$ cat src/rtl/pipe_stage_reg.sv
// Generic handshaked pipeline stage register with an optional one-entry skid buffer,
// bubble insertion on flush and a saturating count of entries discarded by flush.
module pipe_stage_reg #(
    parameter int unsigned          DATA_W     = 96,
    parameter logic [DATA_W-1:0]    BUBBLE_VAL = '0,
    parameter bit                   SKID_EN    = 1'b1,
    parameter int unsigned          CNT_W      = 8
) (
    input  logic              clk,
    input  logic              rst,
    input  logic              in_valid,
    output logic              in_ready,
    input  logic [DATA_W-1:0] in_data,
    output logic              out_valid,
    input  logic              out_ready,
    output logic [DATA_W-1:0] out_data,
    input  logic              hold,
    input  logic              flush,
    output logic [1:0]        occupancy,
    output logic [CNT_W-1:0]  flush_cnt
);

    // Bit 1 of the encoding is the skid-valid flag, bit 0 is main-valid.
    typedef enum logic [1:0] {
        S_EMPTY = 2'b00,
        S_ONE   = 2'b01,
        S_FULL  = 2'b11
    } state_t;

    state_t              state_q, state_d;
    logic [DATA_W-1:0]   main_q, main_d;
    logic [DATA_W-1:0]   skid_q, skid_d;
    logic [CNT_W-1:0]    cnt_q, cnt_d;
    logic [CNT_W:0]      cnt_sum;
    logic                skid_valid;
    logic                push;
    logic                pop;

    assign skid_valid = state_q[1];
    assign out_valid  = (state_q != S_EMPTY);
    assign out_data   = main_q;
    assign flush_cnt  = cnt_q;

    always_comb begin
        occupancy = 2'd0;
        case (state_q)
            S_ONE:   occupancy = 2'd1;
            S_FULL:  occupancy = 2'd2;
            default: occupancy = 2'd0;
        endcase
    end

    always_comb begin
        if (SKID_EN)
            in_ready = ~skid_valid & ~hold & ~flush & rst;
        else
            in_ready = ~hold & ~flush & rst & (~out_valid | out_ready);
    end

    assign push = in_valid & in_ready;
    assign pop  = out_valid & out_ready & ~hold;

    assign cnt_sum = {1'b0, cnt_q} + (CNT_W+1)'(occupancy);

    always_comb begin
        state_d = state_q;
        main_d  = main_q;
        skid_d  = skid_q;
        cnt_d   = cnt_q;
        if (flush) begin
            state_d = S_EMPTY;
            main_d  = BUBBLE_VAL;
            skid_d  = BUBBLE_VAL;
            cnt_d   = cnt_sum[CNT_W] ? '1 : cnt_sum[CNT_W-1:0];
        end else begin
            case (state_q)
                S_EMPTY: begin
                    if (push) begin
                        state_d = S_ONE;
                        main_d  = in_data;
                    end
                end
                S_ONE: begin
                    if (push && pop) begin
                        main_d = in_data;
                    end else if (push && SKID_EN) begin
                        state_d = S_FULL;
                        skid_d  = in_data;
                    end else if (pop) begin
                        state_d = S_EMPTY;
                        main_d  = BUBBLE_VAL;
                    end
                end
                S_FULL: begin
                    if (pop) begin
                        state_d = S_ONE;
                        main_d  = skid_q;
                        skid_d  = BUBBLE_VAL;
                    end
                end
                default: begin
                    state_d = S_EMPTY;
                    main_d  = BUBBLE_VAL;
                    skid_d  = BUBBLE_VAL;
                end
            endcase
        end
    end

    always_ff @(posedge clk) begin
        if (!rst) begin
            state_q <= S_EMPTY;
            main_q  <= BUBBLE_VAL;
            skid_q  <= BUBBLE_VAL;
            cnt_q   <= '0;
        end else begin
            state_q <= state_d;
            main_q  <= main_d;
            skid_q  <= skid_d;
            cnt_q   <= cnt_d;
        end
    end

endmodule

$ cat config.mk
export PLATFORM = ihp-sg13g2
export DESIGN_NAME = pipe_stage_reg
export DESIGN_NICKNAME = d
export VERILOG_FILES = /design/src/rtl/pipe_stage_reg.sv
export SDC_FILE = /design/constraint.sdc
export NUM_CORES = 1
export LEC_CHECK = 0
export BUFFER_PORTS_ARGS = -buffer_cell sg13g2_buf_2
export CORE_MARGIN = 25
export CORE_UTILIZATION = 28
export DETAILED_ROUTE_END_ITERATION = 10
export PLACE_DENSITY = 0.47
export SYNTH_ARGS = -nofsm -noshare
export SYNTH_HDL_FRONTEND = slang
export SYNTH_SLANG_ARGS = --single-unit
$ cat constraint.sdc
create_clock -name clk -period 3.3 [get_ports clk]
set_clock_uncertainty 0.15 [all_clocks]
set_input_delay 0.66 -clock clk [delete_from_list [all_inputs] [get_ports clk]]
set_output_delay 0.66 -clock clk [all_outputs]
set_load 0.02 [all_outputs]
Yosys cells after proc, flatten, opt, wreduce, memory -nomap -nowiden. Cells that the tools add are included. W data, S select, Z words.

Flip-flop bits (word level): 202. Latch bits: 0. Bits in writable memories: 0. Memory bits (read-only): 0. Bits of input ports: 102. Output and inout port bits: 108. Word-level logic and storage cells: 48. Memories kept: 0.

Add/subtract/negate cells: 1. Multiply operators: 0. Divide/modulo/power cells: 0. $lt $le $gt $ge: 0. Eq/ne operators: 9. Shifts and indexed selects: 0. Muxes and demuxes: 16. Bitwise operators: 11. Reduce and logical (&&, ||, !) cells: 7.

Operators by type and width (count): $mux W96 (6); $pmux W96 S3 (2); $reduce_and A4 Y1 (3); $mux W2 (5); $add A8 B2 Y9 (1); $ne A3 B3 Y1 const B (3); $mux W8 (1); $ne A2 B2 Y1 const B (4); $and A1 B1 Y1 (6); $pmux W2 S3 (1); $not A1 Y1 (5); $pmux W2 S2 (1); $eq A2 B1 Y1 const B (1); $eq A2 B2 Y1 const B (1); $logic_not A2 Y1 (1); $reduce_bool A2 Y1 (1); $reduce_or A2 Y1 (1); $logic_and A1 B1 Y1 (1).

Longest topological paths before layout. Gate-level depths: netlist of run 1.

Depth after elaboration: 8. Mapped depth: 11. Gate-level depth less buffers: 5.

Least setup slack after synthesis of run 1. Ideal clock, no wire load.

Path kind: input port to output port. Start: input port flush. End: output port in_ready. Data arrival time: 1210 ps. Required time: 2490 ps. Slack: 1280 ps. Stages: 4. Buffers on the path: 2. Cell sequence: nand2b_1 -> buf_1 -> buf_1 -> nor3_1.

Cells in the longest elaborated chain, start to end: 3.

RTL lines: from (decl) (line 18) `input logic flush,`; $not A1 Y1 (line 55) `in_ready = ~skid_valid & ~hold & ~flush & rst;`; $and A1 B1 Y1 (2 in a row) (line 55); to (decl) (line 12) `output logic in_ready,`.

Every way passes these cells.

Worst setup path after layout of run 1.
Start: register state_q[1]. End: register skid_q[17].

Cells in the longest elaborated chain, start to end: 8. Elaborated cells on any way between the ends: 18. Classes of those cells: eq/ne: 5; mux: 1; bitwise: 8; reduce/logical: 4.

RTL lines: from (decl) (line 30) `state_t state_q, state_d;`; from (signal assigned) (line 117) `state_q <= state_d;`; $not A1 Y1 (line 55); $and A1 B1 Y1 (3 in a row) (line 55); $and A1 B1 Y1 (line 60) `assign push = in_valid & in_ready;`; $logic_and A1 B1 Y1 (line 84) `if (push && pop) begin`; $ne A2 B2 Y1 (no line); $reduce_and A4 Y1 (no line); to (signal assigned) (line 119) `skid_q <= skid_d;`; to (decl) (line 32) `logic [DATA_W-1:0] skid_q, skid_d;`.

Parallel ways exist; a longest one is shown, timed or not. A chain may end at the register's enable or synchronous reset.

==> run_results.csv, run 1 <==
group,metric,value,unit
setup_path,path_class,"register to register",
run_status,outcome,"finished, final reports clean",
setup_path,worst-path-max-fanout,8,
clocking,postCtsHoldBufs,0,
global_routing,grt_max_degree,9,
setup_path,r2r_cells,9,
final_layout,area_growth,25.30,%
synthesis,synth_cell_types,27,
detailed_routing,routedWlPerCell,31.65,um
global_routing,grt_pass1_wl,74050,um
detailed_routing,drcViolationCount,0,
floorplanning,placeableCoreArea,66250,um^2
sta,period_needed,2.241,ns
global_routing,grt_overflow,0,
sta,clock.fmax,446.3,MHz
hold_path,hold_depth,2,
global_routing,grt_pass1_vias,10240,
placement,dp_hpwl,40290,um
setup_path,end_kind,"register",
setup_path,crit_required,3.32,ns
clocking,cts.repair.resized,0,
detailed_routing,drt_first_pass_iters,5,
global_routing,track_usage,6.741,%
setup_path,cp.arrival,2.26,ns
final_layout,finish.utilization,35.40,%
run,cap_violations,0,
clocking,clk_pin_slew,0.03,ns
floorplanning,nWellTaps,0,
detailed_routing,antenna_left,0,
sta,finalHoldViolations,0,
sta,rsz0062_at_grt,"false",
detailed_routing,vias,9360,
synthesis,synth_area,18720,um^2
final_layout,num_antenna_cells,0,
placement,place_area,22020,um^2
floorplanning,die_w,308.5,um
clocking,cts_buffer_depth,3,
synthesis,yosysSeqAreaShare,52.87,%
sta,fin_crit_sh,67.90,%
power_and_ir_drop,p_leak,2759,nW
floorplanning,initial_utilization,28.25,%
floorplanning,chipHeight,308.5,um
synthesis,ys_ff_latch,202,
sta,report.final.slew_viol_count,0,
clocking,tritoncts,"done",
hold_path,min_to,"skid_q[22]$_SDFFE_PP0P_",
detailed_routing,vias_per_cell,5.958,
clocking,htreeDepth,2,
setup_path,r2r_slack,1.06,ns
detailed_routing,drt_iter0_drc,673,
final_layout,drive_above_1_share,16.04,%
sta,setup_tns,0,ns
floorplanning,fp-row-count,68,
floorplanning,io_pins,210,
final_layout,layout.nets,1672,
sta,drv_fanout,0,
clocking,cts-buffers-inserted,31,
floorplanning,die_area,95190,um^2
sta,worst_pin_slew,0.3370,ns
placement,gp_congestion,0.5421,
sta,max_slew_margin,86.56,%
power_and_ir_drop,ir_drop,3798,uV
synthesis,synth_cells,1078,
final_layout,final_area,23450,um^2
power_and_ir_drop,p_per_area,248.7,nW/um^2
detailed_routing,routed_wl,49720,um
synthesis,avgSynthCellArea,17.36,um^2
clocking,cts.sinks,202,
setup_path,r2r_start,"state_q[1]$_SDFFE_PP0P_",
placement,portBuffers,209,
hold_path,hold_class,"register to register",
clocking,clk_latency,0.31,ns
clocking,clock-root-buffer,"buf_8",
setup_path,reg2reg_to,"skid_q[17]$_SDFFE_PP0P_",
global_routing,antenna_found_initial,0,
setup_path,start_kind,"register",
hold_path,min_from,"skid_q[22]$_SDFFE_PP0P_",
synthesis,ys.warnings.count,1,
clocking,postCtsSetupRepairBufs,0,
sta,finalSetupViolCount,0,
[through the flow]
step	setup slack [ns]	cells	total power [mW]	hold slack (ns)
2_1_floorplan	1.280	1279	3.584	0.1189
3_3_place_gp	0.8306	1537	3.725	0.1301
3_5_place_dp	0.7937	1537	3.724	0.1341
4_1_cts	0.9917	1571	5.883	0.1417
5_1_grt	0.8092	1571	6.013	0.1530
6_report	1.059	1571	5.833	0.1367
[layout make-up]
cell class | instances | area, um^2
fillers | 4380 | 42800
clock buffers | 34 | 1433
inverters | 103 | 562.5
multi-input cells | 627 | 6779
tie cells | 202 | 1466
repair buffers | 403 | 3315
flip-flops and latches | 202 | 9896
[registers in the layout (all words and copies together), names as in the netlist]
name / cells
out_data: 96
skid_q: 96
flush_cnt: 8
state_q: 2
[Yosys cell counts]
cell type  number  share of area (%)
inv_2           1              0.039
nor2_1          4               0.16
nor4_2          1               0.12
xnor2_1         2               0.16
a221oi_1      192                 15
buf_8          15                1.9
nand2b_1        3               0.15
nor2b_1         1              0.048
and4_1          2               0.16
nand2_1       101                3.9
nor2b_2         3               0.20
nor3_1          4               0.19
buf_4           9               0.70
nand2_2         1              0.058
inv_1         102                3.0
o21ai_1       195                9.5
a21oi_1        13               0.63
tiehi           1              0.039
nand3_1         1              0.048
and2_1          4               0.19
buf_2          39                1.9
xor2_1          1              0.078
a21o_1          2               0.14
dfrbpq_1      202                 53
nand4_1        97                5.6
buf_16          1               0.24
buf_1          81                3.1
[how the worst max path moves through the flow]
stage	startpoint	end	depth (start not counted)
floorplan	flush	in_ready	4
CTS	state_q[1]$_SDFFE_PP0P_	skid_q[17]$_SDFFE_PP0P_	9
finish	state_q[1]$_SDFFE_PP0P_	skid_q[17]$_SDFFE_PP0P_	9
global route	state_q[1]$_SDFFE_PP0P_	skid_q[17]$_SDFFE_PP0P_	9
detailed placement	rst	out_data[94]$_SDFFE_PP0P_	8
global placement	rst	out_data[94]$_SDFFE_PP0P_	8
[report_power, final]
part	switching, mW	internal (mW)	total (mW)
clock	0.757	1.38	2.14
combinational	0.220	0.104	0.324
sequential	0.0110	3.36	3.37
[cells by family (layout without fill, tap and decap cells)]
kind of cell | after synthesis | count (layout) | synth area share, %
compound gates | 402 | 402 | 25.11
buf+inv | 248 | 540 | 10.87
simple gates | 222 | 222 | 10.88
flops | 202 | 202 | 52.87
xor+xnor | 3 | 3 | 0.2327
other cells | 1 | 202 | 0.03878
[metal layers]
layer	vias to the layer above	routed length [um]	global-route usage, %
Metal1	5009	-	-
Metal2	4253	26060	15.91
Metal5	-	0	0
Metal3	98	23050	11.43
Metal4	0	609	0.02714
[critical path, stage by stage (launching register included)]
cell,delay [ns]
dfrbpq_1,0.26
nor2b_2,0.29
buf_1,0.23
buf_1,0.24
buf_1,0.22
buf_1,0.18
buf_1,0.15
buf_1,0.18
nand2_1,0.11
o21ai_1,0.10
[layout by cell type, fill, tap and decap left out, drive strengths merged]
master	n
buf	437
dfrbpq	202
tiehi	202
o21ai	195
a221oi	192
inv	103
nand2	102
nand4	97
a21oi	13
nor3	4
and2	4
nor2	4
nor2b	4
nand2b	3
a21o	2
and4	2
xnor2	2
nor4	1
nand3	1
xor2	1
Power figures use the tool's default switching activity.
==> inputs of run 2 (changes only) <==
==> constraint.sdc (replaced) <==
create_clock -name clk -period 2.2 [get_ports clk]
set_clock_uncertainty 0.15 [all_clocks]
set_input_delay 0.44 -clock clk [delete_from_list [all_inputs] [get_ports clk]]
set_output_delay 0.44 -clock clk [all_outputs]
set_load 0.02 [all_outputs]
==> run 2 against run 1 <==
Against the previous run: worst hold slack gained 0.0043 ns; largest cell class unchanged; highest routed layer unchanged; combinational power grew 54%; sequential power grew 50%; worst setup slack lost 0.73 ns; via count grew 2.1%; wire length grew 1.5%; critical path depth shrank 5; register-to-register slack lost 0.72 ns; utilization grew 0.45 points; critical endpoint is now occupancy[1]; global-route usage grew 0.072 points.
==> run_results.csv, run 2 (same netlist as run 1, synthesis figures left out) <==
group,metric,value,unit
run_status,outcome,"finished, final reports clean",
sta,finalSetupViolCount,0,
global_routing,grt_use_metal4,0.04976,%
sta,period_needed,1.868,ns
sta,finalHoldViolations,0,
global_routing,metal3_usage,11.74,%
sta,rsz0062_at_grt,"false",
setup_path,path_class,"register to output port",
power_and_ir_drop,p_leak,2752,nW
sta,drv_fanout,0,
final_layout,final_cell_mix,"224 x buf_2, 203 x buf_1, 202 x dfrbpq_1, 202 x tiehi, 195 x o21ai_1",
final_layout,multiInputGateArea,6779,um^2
detailed_routing,vias_per_cell,5.971,
global_routing,use_metal2,15.83,%
power_and_ir_drop,ir_drop,3941,uV
placement,place_area,22320,um^2
detailed_routing,routed_wl,50480,um
setup_path,start_kind,"register",
floorplanning,initial_utilization,28.25,%
detailed_routing,drt_iter0_drc,531,
setup_path,crit_required,1.61,ns
final_layout,layout_commonest_cell,"buf_2",
clocking,cts_buffer_depth,3,
run,cap_violations,0,
placement,gp_congestion,0.5417,
detailed_routing,antenna_left,0,
setup_path,worst-path-max-fanout,8,
global_routing,grt_pass1_vias,10290,
sta,clock.fmax,535.3,MHz
clocking,postCtsSetupRepairBufs,0,
hold_path,hold_class,"register to register",
sta,worst_pin_slew,0.3030,ns
global_routing,grt-busiest-layer,"Metal2",
setup_path,end_kind,"output port",
final_layout,register_area,9896,um^2
detailed_routing,vias,9553,
clocking,cts.repair.resized,0,
clocking,htreeDepth,2,
clocking,cts.sinks,202,
clocking,clock-root-buffer,"buf_8",
global_routing,antenna_found_initial,0,
final_layout,final_area,23750,um^2
detailed_routing,drcViolationCount,0,
global_routing,track_usage,6.813,%
clocking,cts-buffers-inserted,31,
clocking,postCtsHoldBufs,0,
floorplanning,die_area,95190,um^2
sta,max_slew_margin,87.91,%
clocking,clk_pin_slew,0.03,ns
placement,portBuffers,209,
final_layout,layout.nets,1701,
sta,fin_crit_sh,84.92,%
sta,report.final.slew_viol_count,0,
final_layout,area_growth,26.90,%
detailed_routing,routedWlPerCell,31.55,um
floorplanning,die_w,308.5,um
detailed_routing,drt_first_pass_iters,4,
final_layout,num_antenna_cells,0,
placement,dp_hpwl,41120,um
floorplanning,nWellTaps,0,
final_layout,n_fill_cell,4348,
clocking,clk_latency,0.30,ns
final_layout,drive_above_1_share,16.81,%
global_routing,grt_pass1_wl,75010,um
sta,setup_tns,0,ns
floorplanning,placeableCoreArea,66250,um^2
global_routing,grt_overflow,0,
floorplanning,fp-row-count,68,
floorplanning,chipHeight,308.5,um
power_and_ir_drop,p_per_area,368.9,nW/um^2
floorplanning,io_pins,210,
clocking,tritoncts,"done",
setup_path,cp.arrival,1.28,ns
global_routing,grt_max_degree,9,
## run 2: worst max-delay path, stage by stage, from the launching register on
cell,delay (ns)
dfrbpq_1,0.22
buf_1,0.20
and2_1,0.28
buf_8,0.16
buf_2,0.11
## run 2: worst paths after layout
| kind | start | end | slack, ns | cells after the start |
|---|---|---|---|---|
| min | skid_q[70]$_SDFFE_PP0P_ | skid_q[70]$_SDFFE_PP0P_ | 0.14 | 2 |
| min reg2reg | skid_q[70]$_SDFFE_PP0P_ | skid_q[70]$_SDFFE_PP0P_ | 0.14 | 2 |
| max reg2reg | state_q[1]$_SDFFE_PP0P_ | out_data[19]$_SDFFE_PP0P_ | 0.34 | 8 |
| max | state_q[0]$_SDFFE_PP0P_ | occupancy[1] | 0.33 | 4 |
## run 2: where the power goes
part / total [mW] / internal (mW) / switching, mW
combinational: 0.498 / 0.162 / 0.335
clock: 3.21 / 2.07 / 1.14
sequential: 5.06 / 5.04 / 0.0170
## run 2: layout make-up
class | count | area share, %
Multi-Input combinational cell | 627 | 28.54
Sequential cell | 202 | 41.67
Tie cell | 202 | 6.173
Timing Repair Buffer | 432 | 15.22
Inverter | 103 | 2.368
Clock buffer | 34 | 6.035
## run 2: through the flow
step / utilization [%] / instances / power, mW / hold slack, ns / setup slack (ns)
3_5_place_dp: 33.68 / 1566 / 5.595 / 0.1336 / 0.1836
5_1_grt: 35.85 / 1600 / 9.012 / 0.1235 / 0.1149
4_1_cts: 35.85 / 1600 / 8.804 / 0.1291 / 0.2648
6_report: 35.85 / 1600 / 8.761 / 0.1409 / 0.3318
3_3_place_gp: 33.68 / 1566 / 5.596 / 0.1313 / 0.1888
2_1_floorplan: - / 1279 / 5.376 / 0.1189 / 0.6204
## run 2: per-layer routing
layer   wire (um)  up-vias
Metal5          0        -
Metal4        706        0
Metal2      25700     4362
Metal1          -     5066
Metal3      24080      125
==> inputs of run 3 (changes only) <==
--- a/config.mk
+++ b/config.mk
@@ -9,7 +9,7 @@
 export CORE_MARGIN = 25
 export CORE_UTILIZATION = 28
 export DETAILED_ROUTE_END_ITERATION = 10
-export PLACE_DENSITY = 0.47
+export PLACE_DENSITY = 0.49
 export SYNTH_ARGS = -nofsm -noshare
 export SYNTH_HDL_FRONTEND = slang
 export SYNTH_SLANG_ARGS = --single-unit
==> constraint.sdc (replaced) <==
create_clock -name clk -period 1.55 [get_ports clk]
set_clock_uncertainty 0.15 [all_clocks]
set_input_delay 0.31 -clock clk [delete_from_list [all_inputs] [get_ports clk]]
set_output_delay 0.31 -clock clk [all_outputs]
set_load 0.02 [all_outputs]
==> run 3 against run 2 <==
Against the previous run: utilization grew 2.5 points; combinational power grew 65%; flip-flop and latch count is the same; clock-buffer cell count is the same; cell count grew 4.1%; via count grew 2.8%; critical endpoint unchanged; die area is the same; non-clock buffer count grew 65; clock power grew 41%; global-route usage grew 0.17 points; worst hold slack lost 0.10 ns; first-iteration DRC count shrank 3.2%.
==> run_results.csv, run 3 (same netlist as run 1, synthesis figures left out) <==
group,metric,value,unit
final_layout,area_growth,35.66,%
detailed_routing,drcViolationCount,0,
sta,finalHoldViolations,0,
sta,rsz0062_at_grt,"false",
sta,clock.fmax,681.7,MHz
floorplanning,chipHeight,308.5,um
floorplanning,placeableCoreArea,66250,um^2
clocking,htreeDepth,2,
global_routing,grt_max_degree,9,
setup_path,cp.arrival,1.01,ns
placement,gp_congestion,0.5408,
clocking,clk_latency,0.30,ns
sta,drv_fanout,0,
sta,fin_ws,0.08314,ns
sta,worst_pin_slew,0.2365,ns
floorplanning,initial_utilization,28.25,%
placement,post-place-ws,-0.2853,ns
run_status,outcome,"finished, final reports clean",
detailed_routing,routedWlPerCell,31.19,um
clocking,cts-buffers-inserted,31,
clocking,clock-root-buffer,"buf_8",
sta,period_needed,1.467,ns
final_layout,drive_above_1_share,23.42,%
final_layout,num_antenna_cells,0,
floorplanning,die_w,308.5,um
global_routing,grt_pass1_vias,10470,
floorplanning,nWellTaps,0,
sta,report.final.slew_viol_count,0,
setup_path,path_class,"register to output port",
floorplanning,die_area,95190,um^2
run,cap_violations,0,
global_routing,grt_pass1_wl,76340,um
final_layout,layout_commonest_cell,"buf_2",
global_routing,metal3_usage,11.74,%
detailed_routing,drt_iter0_drc,514,
placement,portBuffers,209,
global_routing,antenna_found_initial,0,
detailed_routing,vias_per_cell,5.898,
clocking,clk_pin_slew,0.03,ns
hold_path,hold_class,"input port to register",
power_and_ir_drop,p_leak,2690,nW
power_and_ir_drop,ir_drop,9648,uV
placement,dp.cells,1628,
global_routing,grt-busiest-layer,"Metal2",
detailed_routing,vias,9820,
global_routing,track_usage,6.988,%
sta,max_slew_margin,90.57,%
setup_path,end_kind,"output port",
detailed_routing,routed_wl,51940,um
placement,dp_hpwl,42040,um
setup_path,worst-path-max-fanout,7,
sta,finalSetupViolCount,0,
sta,setup_tns,0,ns
final_layout,layout.nets,1766,
global_routing,grt_use_metal4,0,%
final_layout,finish.utilization,38.32,%
global_routing,grt_overflow,0,
setup_path,crit_required,1.09,ns
clocking,cts.sinks,202,
floorplanning,io_pins,210,
power_and_ir_drop,p_per_area,493.2,nW/um^2
clocking,tritoncts,"done",
clocking,cts_buffer_depth,3,
setup_path,start_kind,"register",
detailed_routing,antenna_left,0,
floorplanning,fp-row-count,68,
detailed_routing,drt_first_pass_iters,4,
final_layout,stdcell_count,1665,
final_layout,final_cell_mix,"259 x buf_2, 202 x tiehi, 201 x dfrbpq_1",
global_routing,use_metal2,16.67,%
setup_path,r2r_slack,0.13,ns
sta,holdWs,0.03886,ns
sta,fin_crit_sh,94.64,%
final_layout,n_fill_cell,4235,
[run 3: changes by cell type in the layout (fill, tap and decap cells not counted), moves of 5 or more]
cell and change:
buf_1 -54, buf_2 +35, buf_16 +5, buf_8 +37, buf_4 +42
[run 3: through the flow]
stage | power [mW] | instance area [um^2]
2_1_floorplan | 7.631 | 20170
3_5_place_dp | 8.054 | 23900
3_3_place_gp | 8.051 | 23880
4_1_cts | 12.59 | 25360
5_1_grt | 12.89 | 25390
6_report | 12.52 | 25390
[run 3: final timing paths]
path / from / cells past startpoint / end
max: state_q[1]$_SDFFE_PP0P_ / 5 / occupancy[1]
min: in_data[17] / 3 / skid_q[17]$_SDFFE_PP0P_
max reg2reg: state_q[1]$_SDFFE_PP0P_ / 8 / skid_q[85]$_SDFFE_PP0P_
min reg2reg: skid_q[20]$_SDFFE_PP0P_ / 2 / skid_q[20]$_SDFFE_PP0P_
[run 3: worst max-delay path, stage by stage (launching register included)]
cell and delay, ns:
dfrbpq_1 0.20, buf_8 0.10, and2_2 0.13, buf_8 0.10, buf_8 0.08, buf_2 0.10
[run 3: what timing repair did]
action	4_1_cts	5_1_grt
gates resized for setup	4	5
setup buffers	1	2
endpoints found under the hold margin	0	0
gates cloned	0	0
setup endpoints to repair	4	39
hold buffers	0	0
[run 3: per-layer routing]
| layer | wire [um] | vias up |
|---|---|---|
| Metal1 | - | 5204 |
| Metal2 | 27230 | 4484 |
| Metal3 | 24000 | 128 |
| Metal4 | 688 | 4 |
| Metal5 | 16 | - |
[run 3: area by class of cell]
class / instances / area (um^2) / share of cell area [%]
Multi-Input combinational cell: 627 / 6780 / 26.71
Inverter: 103 / 562.5 / 2.215
Clock buffer: 34 / 1433 / 5.646
Timing Repair Buffer: 497 / 5249 / 20.67
Sequential cell: 202 / 9898 / 38.98
Tie cell: 202 / 1466 / 5.774
[run 3: power by group]
| group | internal (mW) | switching (mW) |
|---|---|---|
| Combinational | 0.318 | 0.502 |
| Clock | 2.94 | 1.59 |
| Sequential | 7.15 | 0.0242 |
| Total | 10.4 | 2.11 |
